**src/rtl/uart_pkg.sv**
```systemverilog
// Shared UART definitions: baud divisors, time_set decode and receiver state encoding.
// Used by both the word receiver and the word transmitter.
package uart_pkg;

    localparam int DIV_W      = 13;
    localparam int DIV_9600   = 5208;
    localparam int DIV_19200  = 2604;
    localparam int DIV_38400  = 1302;
    localparam int DIV_57600  = 868;
    localparam int DIV_115200 = 434;
    localparam int NBYTES_DEF = 5;

    typedef enum logic [1:0] {
        RX_IDLE,
        RX_START,
        RX_DATA,
        RX_STOP
    } rx_state_t;

    // Unused select codes fall back to the slowest rate.
    function automatic logic [DIV_W-1:0] baud_div(input logic [2:0] sel);
        logic [DIV_W-1:0] d;
        unique case (sel)
            3'd1:    d = DIV_W'(DIV_19200);
            3'd2:    d = DIV_W'(DIV_38400);
            3'd3:    d = DIV_W'(DIV_57600);
            3'd4:    d = DIV_W'(DIV_115200);
            default: d = DIV_W'(DIV_9600);
        endcase
        return d;
    endfunction

endpackage

```
**src/rtl/recv_byte.sv**
```systemverilog
// 8N1 byte receiver: input synchronizer, start/data/stop FSM and bit timing.
// Emits the byte with a one-cycle done pulse, or an error pulse on a low stop bit.
module recv_byte
    import uart_pkg::*;
(
    input  logic       sys_clk,
    input  logic       rst_n,
    input  logic       uart_rx,
    input  logic [2:0] time_set,
    output logic [7:0] rx_byte,
    output logic       rx_done,
    output logic       rx_err,
    output logic       rx_idle
);

    logic             rx_s1;
    logic             rx_s2;
    logic             rx_d;
    logic             fall;
    rx_state_t        state;
    rx_state_t        state_nxt;
    logic [DIV_W-1:0] div_q;
    logic [DIV_W-1:0] div_nxt;
    logic [DIV_W-1:0] cnt;
    logic [DIV_W-1:0] cnt_nxt;
    logic [2:0]       bit_idx;
    logic [2:0]       bit_nxt;
    logic [7:0]       shreg;
    logic [7:0]       sh_nxt;
    logic [7:0]       byte_nxt;
    logic             done_nxt;
    logic             err_nxt;

    always_ff @(posedge sys_clk or negedge rst_n) begin
        if (!rst_n) begin
            rx_s1 <= 1'b1;
            rx_s2 <= 1'b1;
            rx_d  <= 1'b1;
        end else begin
            rx_s1 <= uart_rx;
            rx_s2 <= rx_s1;
            rx_d  <= rx_s2;
        end
    end

    assign fall    = rx_d & ~rx_s2;
    assign rx_idle = (state == RX_IDLE);

    always_comb begin
        state_nxt = state;
        div_nxt   = div_q;
        cnt_nxt   = cnt + 1'b1;
        bit_nxt   = bit_idx;
        sh_nxt    = shreg;
        byte_nxt  = rx_byte;
        done_nxt  = 1'b0;
        err_nxt   = 1'b0;
        unique case (state)
            RX_IDLE: begin
                cnt_nxt = '0;
                if (fall) begin
                    // Rate is frozen here for the whole byte.
                    state_nxt = RX_START;
                    div_nxt   = baud_div(time_set);
                    cnt_nxt   = DIV_W'(1);
                end
            end
            RX_START: begin
                if (cnt == (div_q >> 1)) begin
                    state_nxt = rx_s2 ? RX_IDLE : RX_DATA;
                    cnt_nxt   = DIV_W'(1);
                    bit_nxt   = 3'd0;
                end
            end
            RX_DATA: begin
                if (cnt == div_q) begin
                    sh_nxt  = {rx_s2, shreg[7:1]};
                    cnt_nxt = DIV_W'(1);
                    bit_nxt = bit_idx + 3'd1;
                    if (bit_idx == 3'd7) state_nxt = RX_STOP;
                end
            end
            RX_STOP: begin
                if (cnt == div_q) begin
                    state_nxt = RX_IDLE;
                    cnt_nxt   = '0;
                    byte_nxt  = shreg;
                    done_nxt  = rx_s2;
                    err_nxt   = ~rx_s2;
                end
            end
            default: state_nxt = RX_IDLE;
        endcase
    end

    always_ff @(posedge sys_clk or negedge rst_n) begin
        if (!rst_n) begin
            state   <= RX_IDLE;
            div_q   <= DIV_W'(DIV_9600);
            cnt     <= '0;
            bit_idx <= 3'd0;
            shreg   <= 8'h00;
            rx_byte <= 8'h00;
            rx_done <= 1'b0;
            rx_err  <= 1'b0;
        end else begin
            state   <= state_nxt;
            div_q   <= div_nxt;
            cnt     <= cnt_nxt;
            bit_idx <= bit_nxt;
            shreg   <= sh_nxt;
            rx_byte <= byte_nxt;
            rx_done <= done_nxt;
            rx_err  <= err_nxt;
        end
    end

endmodule

```
**src/rtl/uart_word_rx.sv**
```systemverilog
// Reassembles NBYTES UART bytes (lowest byte first) into one parallel word,
// with frame-error and inter-byte timeout recovery.
module uart_word_rx
    import uart_pkg::*;
#(
    parameter int NBYTES       = NBYTES_DEF,
    parameter int TIMEOUT_CLKS = 104160
) (
    input  logic                  sys_clk,
    input  logic                  rst_n,
    input  logic                  uart_rx,
    input  logic [2:0]            time_set,
    output logic [8*NBYTES-1:0]   data_out,
    output logic                  data_valid,
    output logic                  frame_err,
    output logic                  timeout_err,
    output logic                  busy
);

    localparam int W  = 8 * NBYTES;
    localparam int CW = $clog2(NBYTES + 1);
    localparam int TW = $clog2(TIMEOUT_CLKS + 1);

    logic [7:0]    rx_byte;
    logic          rx_done;
    logic          rx_err;
    logic          rx_idle;
    logic [CW-1:0] byte_cnt;
    logic [W-1:0]  shadow;
    logic [W-1:0]  word_nxt;
    logic [TW-1:0] tmo_cnt;
    logic          tmo_run;
    logic          tmo_hit;
    logic          last_byte;

    recv_byte u_recv_byte (
        .sys_clk  (sys_clk),
        .rst_n    (rst_n),
        .uart_rx  (uart_rx),
        .time_set (time_set),
        .rx_byte  (rx_byte),
        .rx_done  (rx_done),
        .rx_err   (rx_err),
        .rx_idle  (rx_idle)
    );

    always_comb begin
        word_nxt = shadow;
        for (int i = 0; i < NBYTES; i++) begin
            if (byte_cnt == CW'(i)) word_nxt[i*8 +: 8] = rx_byte;
        end
    end

    assign last_byte = (byte_cnt == CW'(NBYTES - 1));
    assign tmo_run   = (byte_cnt != '0) && rx_idle;
    assign tmo_hit   = tmo_run && (tmo_cnt == TW'(TIMEOUT_CLKS - 1));
    assign busy      = (byte_cnt != '0) || !rx_idle;

    // Frame error outranks both a good byte and a timeout on the same cycle.
    always_ff @(posedge sys_clk or negedge rst_n) begin
        if (!rst_n) begin
            byte_cnt    <= '0;
            shadow      <= '0;
            data_out    <= '0;
            data_valid  <= 1'b0;
            frame_err   <= 1'b0;
            timeout_err <= 1'b0;
            tmo_cnt     <= '0;
        end else begin
            data_valid  <= 1'b0;
            frame_err   <= 1'b0;
            timeout_err <= 1'b0;
            if (rx_err) begin
                frame_err <= 1'b1;
                byte_cnt  <= '0;
                tmo_cnt   <= '0;
            end else if (rx_done) begin
                shadow  <= word_nxt;
                tmo_cnt <= '0;
                if (last_byte) begin
                    byte_cnt   <= '0;
                    data_out   <= word_nxt;
                    data_valid <= 1'b1;
                end else begin
                    byte_cnt <= byte_cnt + CW'(1);
                end
            end else if (tmo_hit) begin
                timeout_err <= 1'b1;
                byte_cnt    <= '0;
                tmo_cnt     <= '0;
            end else if (tmo_run) begin
                tmo_cnt <= tmo_cnt + TW'(1);
            end else begin
                tmo_cnt <= '0;
            end
        end
    end

endmodule

```
**config.mk**
```make
export PLATFORM = ihp-sg13g2
export DESIGN_NAME = uart_word_rx
export DESIGN_NICKNAME = d
export VERILOG_FILES = /design/src/rtl/uart_pkg.sv /design/src/rtl/recv_byte.sv /design/src/rtl/uart_word_rx.sv
export SDC_FILE = /design/constraint.sdc
export NUM_CORES = 1
export LEC_CHECK = 0
export BUFFER_PORTS_ARGS = -buffer_cell sg13g2_buf_2
export CAP_MARGIN = 0
export CORE_MARGIN = 35
export CORE_UTILIZATION = 36
export DETAILED_ROUTE_END_ITERATION = 8
export GPL_TIMING_DRIVEN = 0
export PLACE_DENSITY_LB_ADDON = 0.08
export SYNTH_ARGS = -nofsm -noshare
export SYNTH_HDL_FRONTEND = slang
export SYNTH_SLANG_ARGS = --single-unit
```
**constraint.sdc**
```tcl
create_clock -name sys_clk -period 2.01 [get_ports sys_clk]
set_clock_uncertainty 0.15 [all_clocks]
set_input_delay 0.3015 -clock sys_clk [delete_from_list [all_inputs] [get_ports sys_clk]]
set_output_delay 0.3015 -clock sys_clk [all_outputs]
set_load 0.01 [all_outputs]
```
==> results of run 1 <==
routing by layer:
metal	global-route usage (%)	up-vias
Metal2	10.7	1887
Metal1	-	2228
Metal4	0.0344	0
Metal5	0	-
Metal3	7.29	28
power by group through the flow:
stage / Combinational [W] / Sequential, W / Clock, W
2_1_floorplan: 0.000388 / 0.00427 / 0
3_3_place_gp: 0.000502 / 0.00431 / 0
3_5_place_dp: 0.000546 / 0.00430 / 0
4_1_cts: 0.000549 / 0.00426 / 0.00346
5_1_grt: 0.000602 / 0.00428 / 0.00360
6_report: 0.000543 / 0.00426 / 0.00341
cells by family after synthesis:
logic type / Yosys count / share of synthesized area (%)
AOI/OAI and AO/OA: 35 / 2.97
xor gates and xnor gates: 56 / 6.89
buffers and inverters: 61 / 5.25
DFF: 146 / 60.7
muxes: 82 / 12.7
and+or+nand+nor: 152 / 11.6
state kept, by name, summed over array words and instances (netlist names), 3 cells and up:
| signal | cells |
|---|---|
| u_recv_byte.div_q | 12 |
| u_recv_byte.rx_byte | 8 |
| u_recv_byte.shreg | 8 |
| byte_cnt | 3 |
| tmo_cnt | 17 |
| data_out | 40 |
| u_recv_byte.cnt | 13 |
| shadow | 32 |
| u_recv_byte.bit_idx | 3 |
through the flow:
stage / power (W) / utilization [%] / TNS (ns) / setup WS (ns)
global route: 0.00848 / 44.0 / 0 / 0.138
finish: 0.00821 / 44.0 / 0 / 0.278
CTS: 0.00827 / 44.0 / 0 / 0.275
global placement: 0.00481 / 38.1 / -72.34 / -0.537
floorplan: 0.00465 / - / 0 / 0.648
detailed placement: 0.00484 / 39.1 / 0 / 0.289
cells in the mapped netlist, drive strengths merged:
| master | number |
|---|---|
| nand2b | 5 |
| nor4 | 6 |
| and3 | 4 |
| a21oi | 9 |
| nand2 | 37 |
| o21ai | 17 |
| and4 | 7 |
| or4 | 5 |
| nand4 | 8 |
| nand3 | 13 |
| dfrbpq | 146 |
| or3 | 1 |
| mux2 | 82 |
| nor2 | 39 |
| nor3 | 14 |
| xor2 | 29 |
| or2 | 3 |
| buf | 48 |
| inv | 13 |
| and2 | 3 |
| xnor2 | 27 |
| nor2b | 4 |
| nand3b | 3 |
| a21o | 9 |
area by class of cell:
cell class / count / share of cell area, %
Sequential cell: 146 / 50.7
Multi-Input combinational cell: 325 / 28.5
Clock buffer: 49 / 10.7
Timing Repair Buffer: 90 / 5.29
Buffer: 48 / 3.87
Clock inverter: 14 / 0.540
Inverter: 13 / 0.514
critical path, delay by kind of cell (launching register included):
kind	cells	cell delay, ns
AND/OR/NAND/NOR	4	0.57
buffers and inverters	5	0.61
XOR/XNOR	1	0.10
flip-flops	1	0.18
worst min-delay path by stage:
stage / endpoint / from / slack (ns)
floorplan: u_recv_byte.rx_s2 / u_recv_byte.rx_s1 / 0.03
global placement: u_recv_byte.rx_s2 / u_recv_byte.rx_s1 / 0.04
finish: u_recv_byte.div_q[1] / time_set[0] / 0.03
detailed placement: u_recv_byte.rx_s2 / u_recv_byte.rx_s1 / 0.03
CTS: u_recv_byte.div_q[1] / time_set[0] / 0.006
global route: u_recv_byte.div_q[1] / time_set[0] / 0.03
==> results by group, run 1 <==
Power and ir drop
  – Seq pwr share: about half
  – Static Leak: roughly 1200 nW
  – Comb power frac: under 10%
  – Switching power: 0.00140 W
  – Pwr/cell area: 581 mW/mm^2
  – Clock power frac: between 40% and 50%
  – Internal: slightly below 0.007 W
  – Worst VDD drop: 0.0142 V
  – Net Sw Frac: between 10% and 20%

Worst setup path
  – Crit path max fanout: 8
  – Required @ worst endpoint: around 2.1 ns
  – Worst setup EP type: register
  – Worst r2r src: u_recv_byte.cnt[7]
  – Most frequent CP cell: buf_1
  – Critical path's largest stage delay: around 0.22 ns
  – Critical Path End: u_recv_byte.cnt[8]
  – Reg2reg end: u_recv_byte.cnt[8]
  – Crit path DAT: approximately 1.8 ns
  – R2R setup slack: roughly 0.28 ns
  – Crit-path cells: buf_8 > xor2_1 > nor4_1 > nand4_1 > buf_4 > buf_1 > nand3b_1 > buf_2 > buf_1 > nor2_1
  – Crit start category: register
  – Critical path class: register to register
  – Worst reg2reg path depth: 10
  – CP max-delay cell: nor4_1
  – CP startpoint: u_recv_byte.cnt[7]

Synth
  – Library cells used by synthesis: 30
  – Share of the synthesized area in the top cell type: 60.7%
  – Synthesized area: roughly 0.012 sq mm
  – Yosys top cell by area: dfrbpq_1
  – Area contributors post-synth: dfrbpq_1 (61%), mux2_1 (12%), xor2_1 (3.6%)
  – Yosys reg bits: between 100 and 150
  – YS warnings: 1
  – Syn nets: between 500 and 600
  – Cells after Synth: between 500 and 600
  – Mean post-synth cell area: around 22 sq um
  – Post-synthesis sequential area ratio: between 60% and 70%

Clocking
  – Post-CTS Setup Inserts: 0
  – Clk sinks: 146
  – H-tree depth: 5
  – Clock Pin Slew Worst Setup and Hold Paths: roughly 0.030 ns
  – Worst skew pair latency: 0.37 ns
  – TritonCTS buffer count: around 50
  – CTS tree: done
  – Hold Buf Count CTS: 1
  – Post-CTS sizing: 0
  – CTS Root Cell: buf_8
  – Clock Path Buffers: 3

Layout
  – Final std cells w/o fill: 685
  – Commonest non-fill, non-tap cell in the layout: dfrbpq_1
  – Diode count: 0
  – Cell area after layout: between 0.01 and 0.015 sq mm
  – Synth-to-Final Area Change: 19.7%
  – Fin nets: roughly 680
  – Area of the multi-input gates: around 0.004 sq mm
  – Fillers: between 1500 and 2000
  – Share of cells above drive strength 1: between 10% and 20%
  – Register Area: just over 0.007 sq mm
  – Commonest cells after routing, fill and taps aside: dfrbpq_1 (146), mux2_1 (80), buf_1 (60), buf_2 (59), nor2_1 (39)

Status
  – Status: finished, violations left
  – Failing checks: fanout limit

Detailed routing
  – Routed via count: 4143
  – DR top layer: Metal4
  – Vias/cell: ~6
  – DR iter-0 viols: ~120
  – Routed WL per cell: around 30 um
  – Antenna viol nets, final: 0
  – DRC Markers: 0
  – DRT Pass-1 Iters: 4
  – Routed WL: around 20000 um
  – Metal3 wire len: 9340 um
  – Metal2 WL: roughly 11000 um
  – Metal4 WL: 184 um

STA
  – Endpoints failing hold: 0
  – Min Hold Slack: between 0.02 and 0.03 ns
  – Unrepaired setup endpoints after global routing: no
  – Final setup vio count: 0
  – Worst slew pin tran: between 0.2 and 0.3 ns
  – Peak Freq: a little under 600 MHz
  – Post-route clock period utilization: 86.2%
  – Fin. max-slew vios: 0
  – Max-fanout violation count: 1
  – Min Tclk post-route: between 1.5 and 2 ns
  – Rel. slew slack: between 80% and 90%

Min path
  – Worst Hold Depth: 3
  – Hold crit path type: primary input to register

Global routing
  – Antenna violations before repair: 0
  – Vias in the first global route: between 4000 and 5000
  – GRT Overall Usage: under 10%
  – First-pass GRT wire length: ~32000 um
  – Largest net degree at the start of global routing: 17
  – Total global routing overflow: 0

Placed design
  – DP Area: between 0.01 and 0.015 sq mm
  – Placed cells: 621
  – GP Congestion: around 0.50
  – Buffers on Ports: 47
  – DP HPWL: 14800 um

Die
  – Initial core utilization: around 37%
  – IO Pins: 50
  – Chip width: 251 um
  – Die Ht: about 250 um
  – Core Area: around 0.032 sq mm
  – Die ar.: 0.0630 sq mm
  – Tapcells: 0
  – FP Rows: between 40 and 50

Job
  – Max-cap viol count: 0
(Power assumes the default switching activity.)
==> inputs of run 2 (changes only) <==
--- a/config.mk
+++ b/config.mk
@@ -5,6 +5,7 @@
 export SDC_FILE = /design/constraint.sdc
 export NUM_CORES = 1
 export LEC_CHECK = 0
+export ABC_AREA = 1
 export BUFFER_PORTS_ARGS = -buffer_cell sg13g2_buf_2
 export CAP_MARGIN = 0
 export CORE_MARGIN = 35
==> run 2 against run 1 <==
Effect of this change:
- the run still ends with fanout limit unresolved
- routed wire length rose by 14%
- register-to-register slack got worse by 0.06 ns
- sequential share of layout area down 1.4 points
- flip-flop and latch count unchanged
- critical endpoint is now busy
- largest cell class unchanged
- largest power group unchanged
- highest routed layer is now Metal5
==> results by group, run 2 <==
Worst setup path
  – Crit-path cells: nor2_1 > inv_1 > nor2_1 > buf_1 > buf_4 > buf_2 > buf_8 > nand2_1 > buf_2 (was buf_8 > xor2_1 > nor4_1 > nand4_1 > buf_4 > buf_1 > nand3b_1 > buf_2 > buf_1 > nor2_1)
  – Critical path's largest stage delay: 0.21 ns (was 0.22 ns)
  – Worst r2r src: u_recv_byte.cnt[8] (was u_recv_byte.cnt[7])
  – Worst reg2reg path depth: 10 (unchanged)
  – Reg2reg end: u_recv_byte.rx_byte[1] (was u_recv_byte.cnt[8])
  – Required @ worst endpoint: 1.56 ns (was 2.10 ns)
  – Crit path max fanout: 8 (unchanged)
  – Crit path DAT: 1.40 ns (was 1.82 ns)
  – Crit start category: register (unchanged)
  – Critical Path End: busy (was u_recv_byte.cnt[8])
  – Critical path class: register to output port (was register to register)
  – CP max-delay cell: dfrbpq_1 (was nor4_1)
  – Worst setup EP type: output port (was register)
  – CP startpoint: byte_cnt[0] (was u_recv_byte.cnt[7])
  – R2R setup slack: 0.22 ns (was 0.28 ns)

STA
  – Fin. max-slew vios: 0 (unchanged)
  – Final setup vio count: 0 (unchanged)
  – Endpoints failing hold: 0 (unchanged)
  – Peak Freq: 540 MHz (was 577 MHz)
  – Rel. slew slack: 87.6% (was 89.4%)
  – Unrepaired setup endpoints after global routing: no (unchanged)
  – Worst setup margin: 0.157 ns (was 0.278 ns)
  – Max-fanout violation count: 1 (unchanged)
  – Worst slew pin tran: 0.310 ns (was 0.265 ns)
  – Min Tclk post-route: 1.85 ns (was 1.73 ns)
  – Post-route clock period utilization: 92.2% (was 86.2%)
  – Setup_tns: 0 ns (unchanged)

Placed design
  – DP HPWL: 18000 um (was 14800 um)
  – Buffers on Ports: 49 (was 47)
  – Pre-CTS WS: 0.0998 ns (was 0.289 ns)
  – DP Area: 0.0129 sq mm (was 0.0125 sq mm)
  – GP Congestion: 0.505 (was 0.500)

Die
  – Chip width: 253 um (was 251 um)
  – IO Pins: 50 (unchanged)
  – Die Ht: 253 um (was 251 um)
  – FP Rows: 47 (unchanged)
  – Die ar.: 0.0641 sq mm (was 0.0630 sq mm)
  – Tapcells: 0 (unchanged)
  – Initial core utilization: 37.2% (was 36.8%)
  – Core Area: 0.0325 sq mm (was 0.0321 sq mm)

Global routing
  – Antenna violations before repair: 0 (unchanged)
  – GRT Overall Usage: 4.86% (was 4.42%)
  – Total global routing overflow: 0 (unchanged)
  – Vias in the first global route: 5672 (was 4538)
  – Largest net degree at the start of global routing: 17 (unchanged)
  – First-pass GRT wire length: 36700 um (was 31700 um)

Layout
  – Area of the multi-input gates: 0.00415 sq mm (was 0.00402 sq mm)
  – Commonest cells after routing, fill and taps aside: dfrbpq_1 (146), inv_1 (126), nand2_1 (113), nor2_1 (85), o21ai_1 (80) (was dfrbpq_1 (146), mux2_1 (80), buf_1 (60), buf_2 (59), nor2_1 (39))
  – Diode count: 0 (unchanged)
  – Final core utilization: 44.7% (was 44.0%)
  – Commonest non-fill, non-tap cell in the layout: dfrbpq_1 (unchanged)
  – Max FFs per register: 40 (unchanged)
  – Biggest register: data_out (unchanged)
  – Biggest regs: data_out: 40 flops, shadow: 32 flops, tmo_cnt: 17 flops (unchanged)
  – Fin nets: 892 (was 679)
  – Fillers: 1991 (was 1892)
  – Share of cells above drive strength 1: 12.5% (was 19.1%)
  – Cell area after layout: 0.0145 sq mm (was 0.0141 sq mm)
  – Synth-to-Final Area Change: 20.0% (was 19.7%)
  – Register Area: 0.00715 sq mm (unchanged)

Synth
  – Synthesized area: 0.0121 sq mm (was 0.0118 sq mm)
  – Yosys reg bits: 146 (unchanged)
  – Mean post-synth cell area: 16.4 sq um (was 22.2 sq um)
  – Yosys top cell by area: dfrbpq_1 (unchanged)
  – Area contributors post-synth: dfrbpq_1 (59%), nand2_1 (6.8%), o21ai_1 (6.0%) (was dfrbpq_1 (61%), mux2_1 (12%), xor2_1 (3.6%))
  – Share of the synthesized area in the top cell type: 59.2% (was 60.7%)
  – YS warnings: 1 (unchanged)
  – Cells after Synth: 739 (was 532)
  – Post-synthesis sequential area ratio: 59.2% (was 60.7%)
  – Count leader, synth: dfrbpq_1 (unchanged)
  – Syn nets: 745 (was 538)
  – Main synth FF type: dfrbpq_1 (unchanged)
  – Commonest cells post-synth: dfrbpq_1 (146), nand2_1 (113), inv_1 (112) (was dfrbpq_1 (146), mux2_1 (80), nor2_1 (39))
  – Library cells used by synthesis: 26 (was 30)

Clocking
  – Worst skew pair latency: 0.37 ns (about the same)
  – Clk sinks: 146 (unchanged)
  – Clock Pin Slew Worst Setup and Hold Paths: 0.02 ns (was 0.03 ns)
  – H-tree depth: 5 (unchanged)
  – CTS tree: done (unchanged)
  – Clock Path Buffers: 3 (unchanged)
  – TritonCTS buffer count: 49 (unchanged)
  – Post-CTS Setup Inserts: 0 (unchanged)
  – CTS Root Cell: buf_8 (unchanged)

Detailed routing
  – DR iter-0 viols: 246 (was 124)
  – Vias/cell: 5.94 (was 6.05)
  – Routed WL per cell: 26.0 um (was 29.9 um)
  – DRT Pass-1 Iters: 4 (unchanged)
  – Antenna viol nets, final: 0 (unchanged)
  – Routed via count: 5330 (was 4143)
  – Routed WL: 23300 um (was 20500 um)
  – DRC Markers: 0 (unchanged)

Min path
  – Hold crit path type: register to register (was primary input to register)

Power and ir drop
  – Static Leak: 1200 nW (was 1210 nW)
  – Worst VDD drop: 0.0105 V (was 0.0142 V)
  – Pwr/cell area: 573 mW/mm^2 (was 581 mW/mm^2)

Status
  – Status: finished, violations left (unchanged)
  – Failing checks: fanout limit (unchanged)

Job
  – Max-cap viol count: 0 (unchanged)
[run 2: critical path: cells and delay by family, from the launching register on]
| family | cells | cell delay, ns |
|---|---|---|
| and+or+nand+nor | 3 | 0.21 |
| DFF | 1 | 0.21 |
| buffers and inverters | 6 | 0.60 |
[run 2: per-layer routing]
metal / GRT usage [%] / vias up / wire length [um]
Metal1: - / 2809 / -
Metal3: 8.19 / 83 / 10800
Metal5: 0 / - / 19
Metal4: 0.0461 / 2 / 483
Metal2: 11.5 / 2436 / 12000
[run 2: how the worst min path moves through the flow]
stage               slack, ns              endpoint         startpoint  cells after the start
CTS                      0.04  u_recv_byte.div_q[7]        time_set[2]                      5
global placement         0.04     u_recv_byte.rx_s2  u_recv_byte.rx_s1                      0
detailed placement       0.04     u_recv_byte.rx_s2  u_recv_byte.rx_s1                      0
floorplan                0.03     u_recv_byte.rx_s2  u_recv_byte.rx_s1                      0
finish                   0.04     u_recv_byte.rx_s2  u_recv_byte.rx_s1                      0
global route             0.05  u_recv_byte.div_q[7]        time_set[2]                      5
[run 2: through the flow]
stage	hold WS (ns)	power [W]	instances
2_1_floorplan	0.0336	0.00471	739
3_3_place_gp	0.0351	0.00493	788
3_5_place_dp	0.0398	0.00494	832
4_1_cts	0.0353	0.00836	898
5_1_grt	0.0499	0.00860	898
6_report	0.0445	0.00831	898
[run 2: final cells by class]
cell class,count,share of cell area [%]
clock inverter,14,0.525
clock buffer,49,10.4
multi-input combinational,456,28.6
buffer,25,1.26
inverter,112,4.20
sequential,146,49.3
timing repair buffer,96,5.77
[run 2: power breakdown]
part	internal [W]	switching (W)
registers	0.00416	0.0000937
clock network	0.00238	0.00102
logic	0.000237	0.000417
total	0.00678	0.00153
[run 2: cells by family after synthesis]
family          count (synthesis)  synth area share, %
flops                         146                 59.2
xor+xnor                        9                 1.08
buf+inv                       137                 6.54
simple gates                  290                 19.5
compound gates                132                 9.95
mux                            25                 3.75
[run 2: repair_timing]
action | 4_1_cts | 5_1_grt
endpoints found under the setup margin | 1 | 6
endpoints found under the hold margin | 3 | 0
hold buffers | 3 | 0
resized for setup | 3 | 3
==> inputs of run 3 (changes only) <==
--- a/config.mk
+++ b/config.mk
@@ -13,6 +13,7 @@
 export DETAILED_ROUTE_END_ITERATION = 8
 export GPL_TIMING_DRIVEN = 0
 export PLACE_DENSITY_LB_ADDON = 0.08
+export RECOVER_POWER = 25
 export SYNTH_ARGS = -nofsm -noshare
 export SYNTH_HDL_FRONTEND = slang
 export SYNTH_SLANG_ARGS = --single-unit
==> run 3 against run 2 <==
Effect of this change:
- the flow still finishes with violations (fanout limit)
- sequential share of layout area barely moved
- sequential power about the same
- hold slack is the same
- global-route usage is the same
- final cell count is the same
- utilization hardly changed
- die area unchanged
- final area hardly changed
- critical path depth unchanged
- critical path type unchanged
- highest routed layer unchanged
==> results by group, run 3 (synthesis results as in run 2) <==
Power and ir drop
  – Pwr/cell area: 573 mW/mm^2 (about the same)
  – Net Sw Frac: 18.5% (about the same)
  – Seq pwr share: 51.2% (about the same)
  – Static Leak: 1200 nW (about the same)
  – Comb power frac: 7.9% (about the same)
  – Internal: 0.00678 W (about the same)
  – Clock power frac: 40.9% (about the same)
  – Design Power: 0.00831 W (about the same)
  – Switching power: 0.00153 W (about the same)
  – Worst VDD drop: 0.0105 V (unchanged)

Worst setup path
  – Crit path DAT: 1.40 ns (about the same)
  – Required @ worst endpoint: 1.56 ns (about the same)
  – Crit start category: register (unchanged)
  – Crit path max fanout: 8 (unchanged)
  – Worst setup EP type: output port (unchanged)
  – Critical path class: register to output port (unchanged)

STA
  – Fin. max-slew vios: 0 (unchanged)
  – Max-fanout violation count: 1 (unchanged)
  – Post-route clock period utilization: 92.2% (about the same)
  – Worst slew pin tran: 0.310 ns (unchanged)
  – Final setup vio count: 0 (unchanged)
  – Min Tclk post-route: 1.85 ns (about the same)
  – Peak Freq: 540 MHz (unchanged)
  – Rel. slew slack: 87.6% (unchanged)
  – Setup_tns: 0 ns (unchanged)
  – Unrepaired setup endpoints after global routing: no (unchanged)
  – Endpoints failing hold: 0 (unchanged)

Status
  – Failing checks: fanout limit (unchanged)
  – Status: finished, violations left (unchanged)

Detailed routing
  – Metal2 WL: 12000 um (about the same)
  – Routed WL per cell: 26.0 um (about the same)
  – DRT Pass-1 Iters: 4 (unchanged)
  – DR iter-0 viols: 246 (unchanged)
  – Metal3 wire len: 10800 um (about the same)
  – Antenna viol nets, final: 0 (unchanged)
  – Metal4 WL: 483 um (unchanged)
  – DRC Markers: 0 (unchanged)
  – Routed WL: 23300 um (about the same)
  – Vias/cell: 5.94 (about the same)
  – Routed via count: 5331 (was 5330)

Layout
  – Biggest regs: data_out: 40 flops, shadow: 32 flops, tmo_cnt: 17 flops (unchanged)
  – Synth-to-Final Area Change: 20.0% (about the same)
  – Commonest non-fill, non-tap cell in the layout: dfrbpq_1 (unchanged)
  – Fin nets: 892 (unchanged)
  – Final std cells w/o fill: 898 (unchanged)
  – Max FFs per register: 40 (unchanged)
  – Diode count: 0 (unchanged)
  – Biggest register: data_out (unchanged)
  – Commonest cells after routing, fill and taps aside: dfrbpq_1 (146), inv_1 (126), nand2_1 (113), nor2_1 (85), o21ai_1 (80) (unchanged)
  – Share of cells above drive strength 1: 12.4% (was 12.5%)

Global routing
  – Antenna violations before repair: 0 (unchanged)
  – Vias in the first global route: 5672 (unchanged)
  – Total global routing overflow: 0 (unchanged)
  – First-pass GRT wire length: 36700 um (unchanged)
  – GRT Overall Usage: 4.86% (unchanged)
  – Largest net degree at the start of global routing: 17 (unchanged)

Die
  – IO Pins: 50 (unchanged)
  – Core Area: 0.0325 sq mm (unchanged)
  – Die Ht: 253 um (unchanged)
  – Die ar.: 0.0641 sq mm (unchanged)
  – Tapcells: 0 (unchanged)
  – Initial core utilization: 37.2% (unchanged)
  – Chip width: 253 um (unchanged)
  – FP Rows: 47 (unchanged)

Clocking
  – Clk sinks: 146 (unchanged)
  – CTS Root Cell: buf_8 (unchanged)
  – TritonCTS buffer count: 49 (unchanged)
  – H-tree depth: 5 (unchanged)
  – CTS tree: done (unchanged)
  – Clock Pin Slew Worst Setup and Hold Paths: 0.02 ns (about the same)
  – Worst skew pair latency: 0.37 ns (about the same)
  – Clock Path Buffers: 3 (unchanged)

Placed design
  – Buffers on Ports: 49 (unchanged)
  – Placed cells: 832 (unchanged)
  – DP HPWL: 18000 um (unchanged)
  – GP Congestion: 0.505 (unchanged)

Job
  – Max-cap viol count: 0 (unchanged)

Min path
  – Hold crit path type: register to register (unchanged)
-- run 3: stage by stage --
step | cell area [sq um] | util, % | setup slack [ns] | hold WS, ns
finish | 14500 | 44.6 | 0.157 | 0.0445
global route | 14500 | 44.6 | 0.0000513 | 0.0499
CTS | 14500 | 44.6 | 0.0124 | 0.0353
detailed placement | 12900 | 39.6 | 0.0998 | 0.0398
global placement | 12500 | 38.6 | -0.535 | 0.0351
floorplan | 12100 | - | 0.508 | 0.0336
-- run 3: worst max-delay path: stages (launching register included) --
cell and delay (ns):
dfrbpq_1 0.21, nor2_1 0.07, inv_1 0.06, nor2_1 0.07, buf_1 0.11, buf_4 0.13
buf_2 0.11, buf_8 0.09, nand2_1 0.07, buf_2 0.10
-- run 3: cell type report --
class | count | area, sq um
fillers | 1992 | 18000
plain buffers | 25 | 183
multi-input cells | 456 | 4150
clock inverters | 14 | 76.2
clock buffers | 49 | 1500
inverters | 112 | 610
repair buffers | 96 | 835
flip-flops and latches | 146 | 7150
-- run 3: repair_timing --
item,4_1_cts,5_1_grt
setup buffers,0,0
hold buffers,3,0
setup endpoints to repair,1,6
hold endpoints to repair,3,0
gates resized for setup,3,3
-- run 3: per-layer routing --
layer	global-route usage, %	vias to the layer above	share of wire [%]
Metal2	11.5	2437	52
Metal4	0.0461	2	2.1
Metal1	-	2809	-
Metal3	8.19	83	46
Metal5	0	-	0.081
-- run 3: worst paths after layout --
check                      cells past startpoint                     end  slack [ns]               start
max                                            9                    busy        0.16         byte_cnt[0]
min                                            0       u_recv_byte.rx_s2        0.04   u_recv_byte.rx_s1
max reg2reg                                   10  u_recv_byte.rx_byte[1]        0.22  u_recv_byte.cnt[8]
min reg2reg                                    0       u_recv_byte.rx_s2        0.04   u_recv_byte.rx_s1
max in group asynchronous                      5    u_recv_byte.div_q[3]        0.82               rst_n
min in group asynchronous                      2    u_recv_byte.shreg[4]        0.18               rst_n
-- run 3: power groups by stage --
stage          sequential (W)  clock, W  combinational [W]
6_report              0.00426   0.00340           0.000653
4_1_cts               0.00426   0.00344           0.000657
5_1_grt               0.00427   0.00359           0.000741
3_5_place_dp          0.00429         0           0.000653
2_1_floorplan         0.00426         0           0.000447
3_3_place_gp          0.00431         0           0.000620
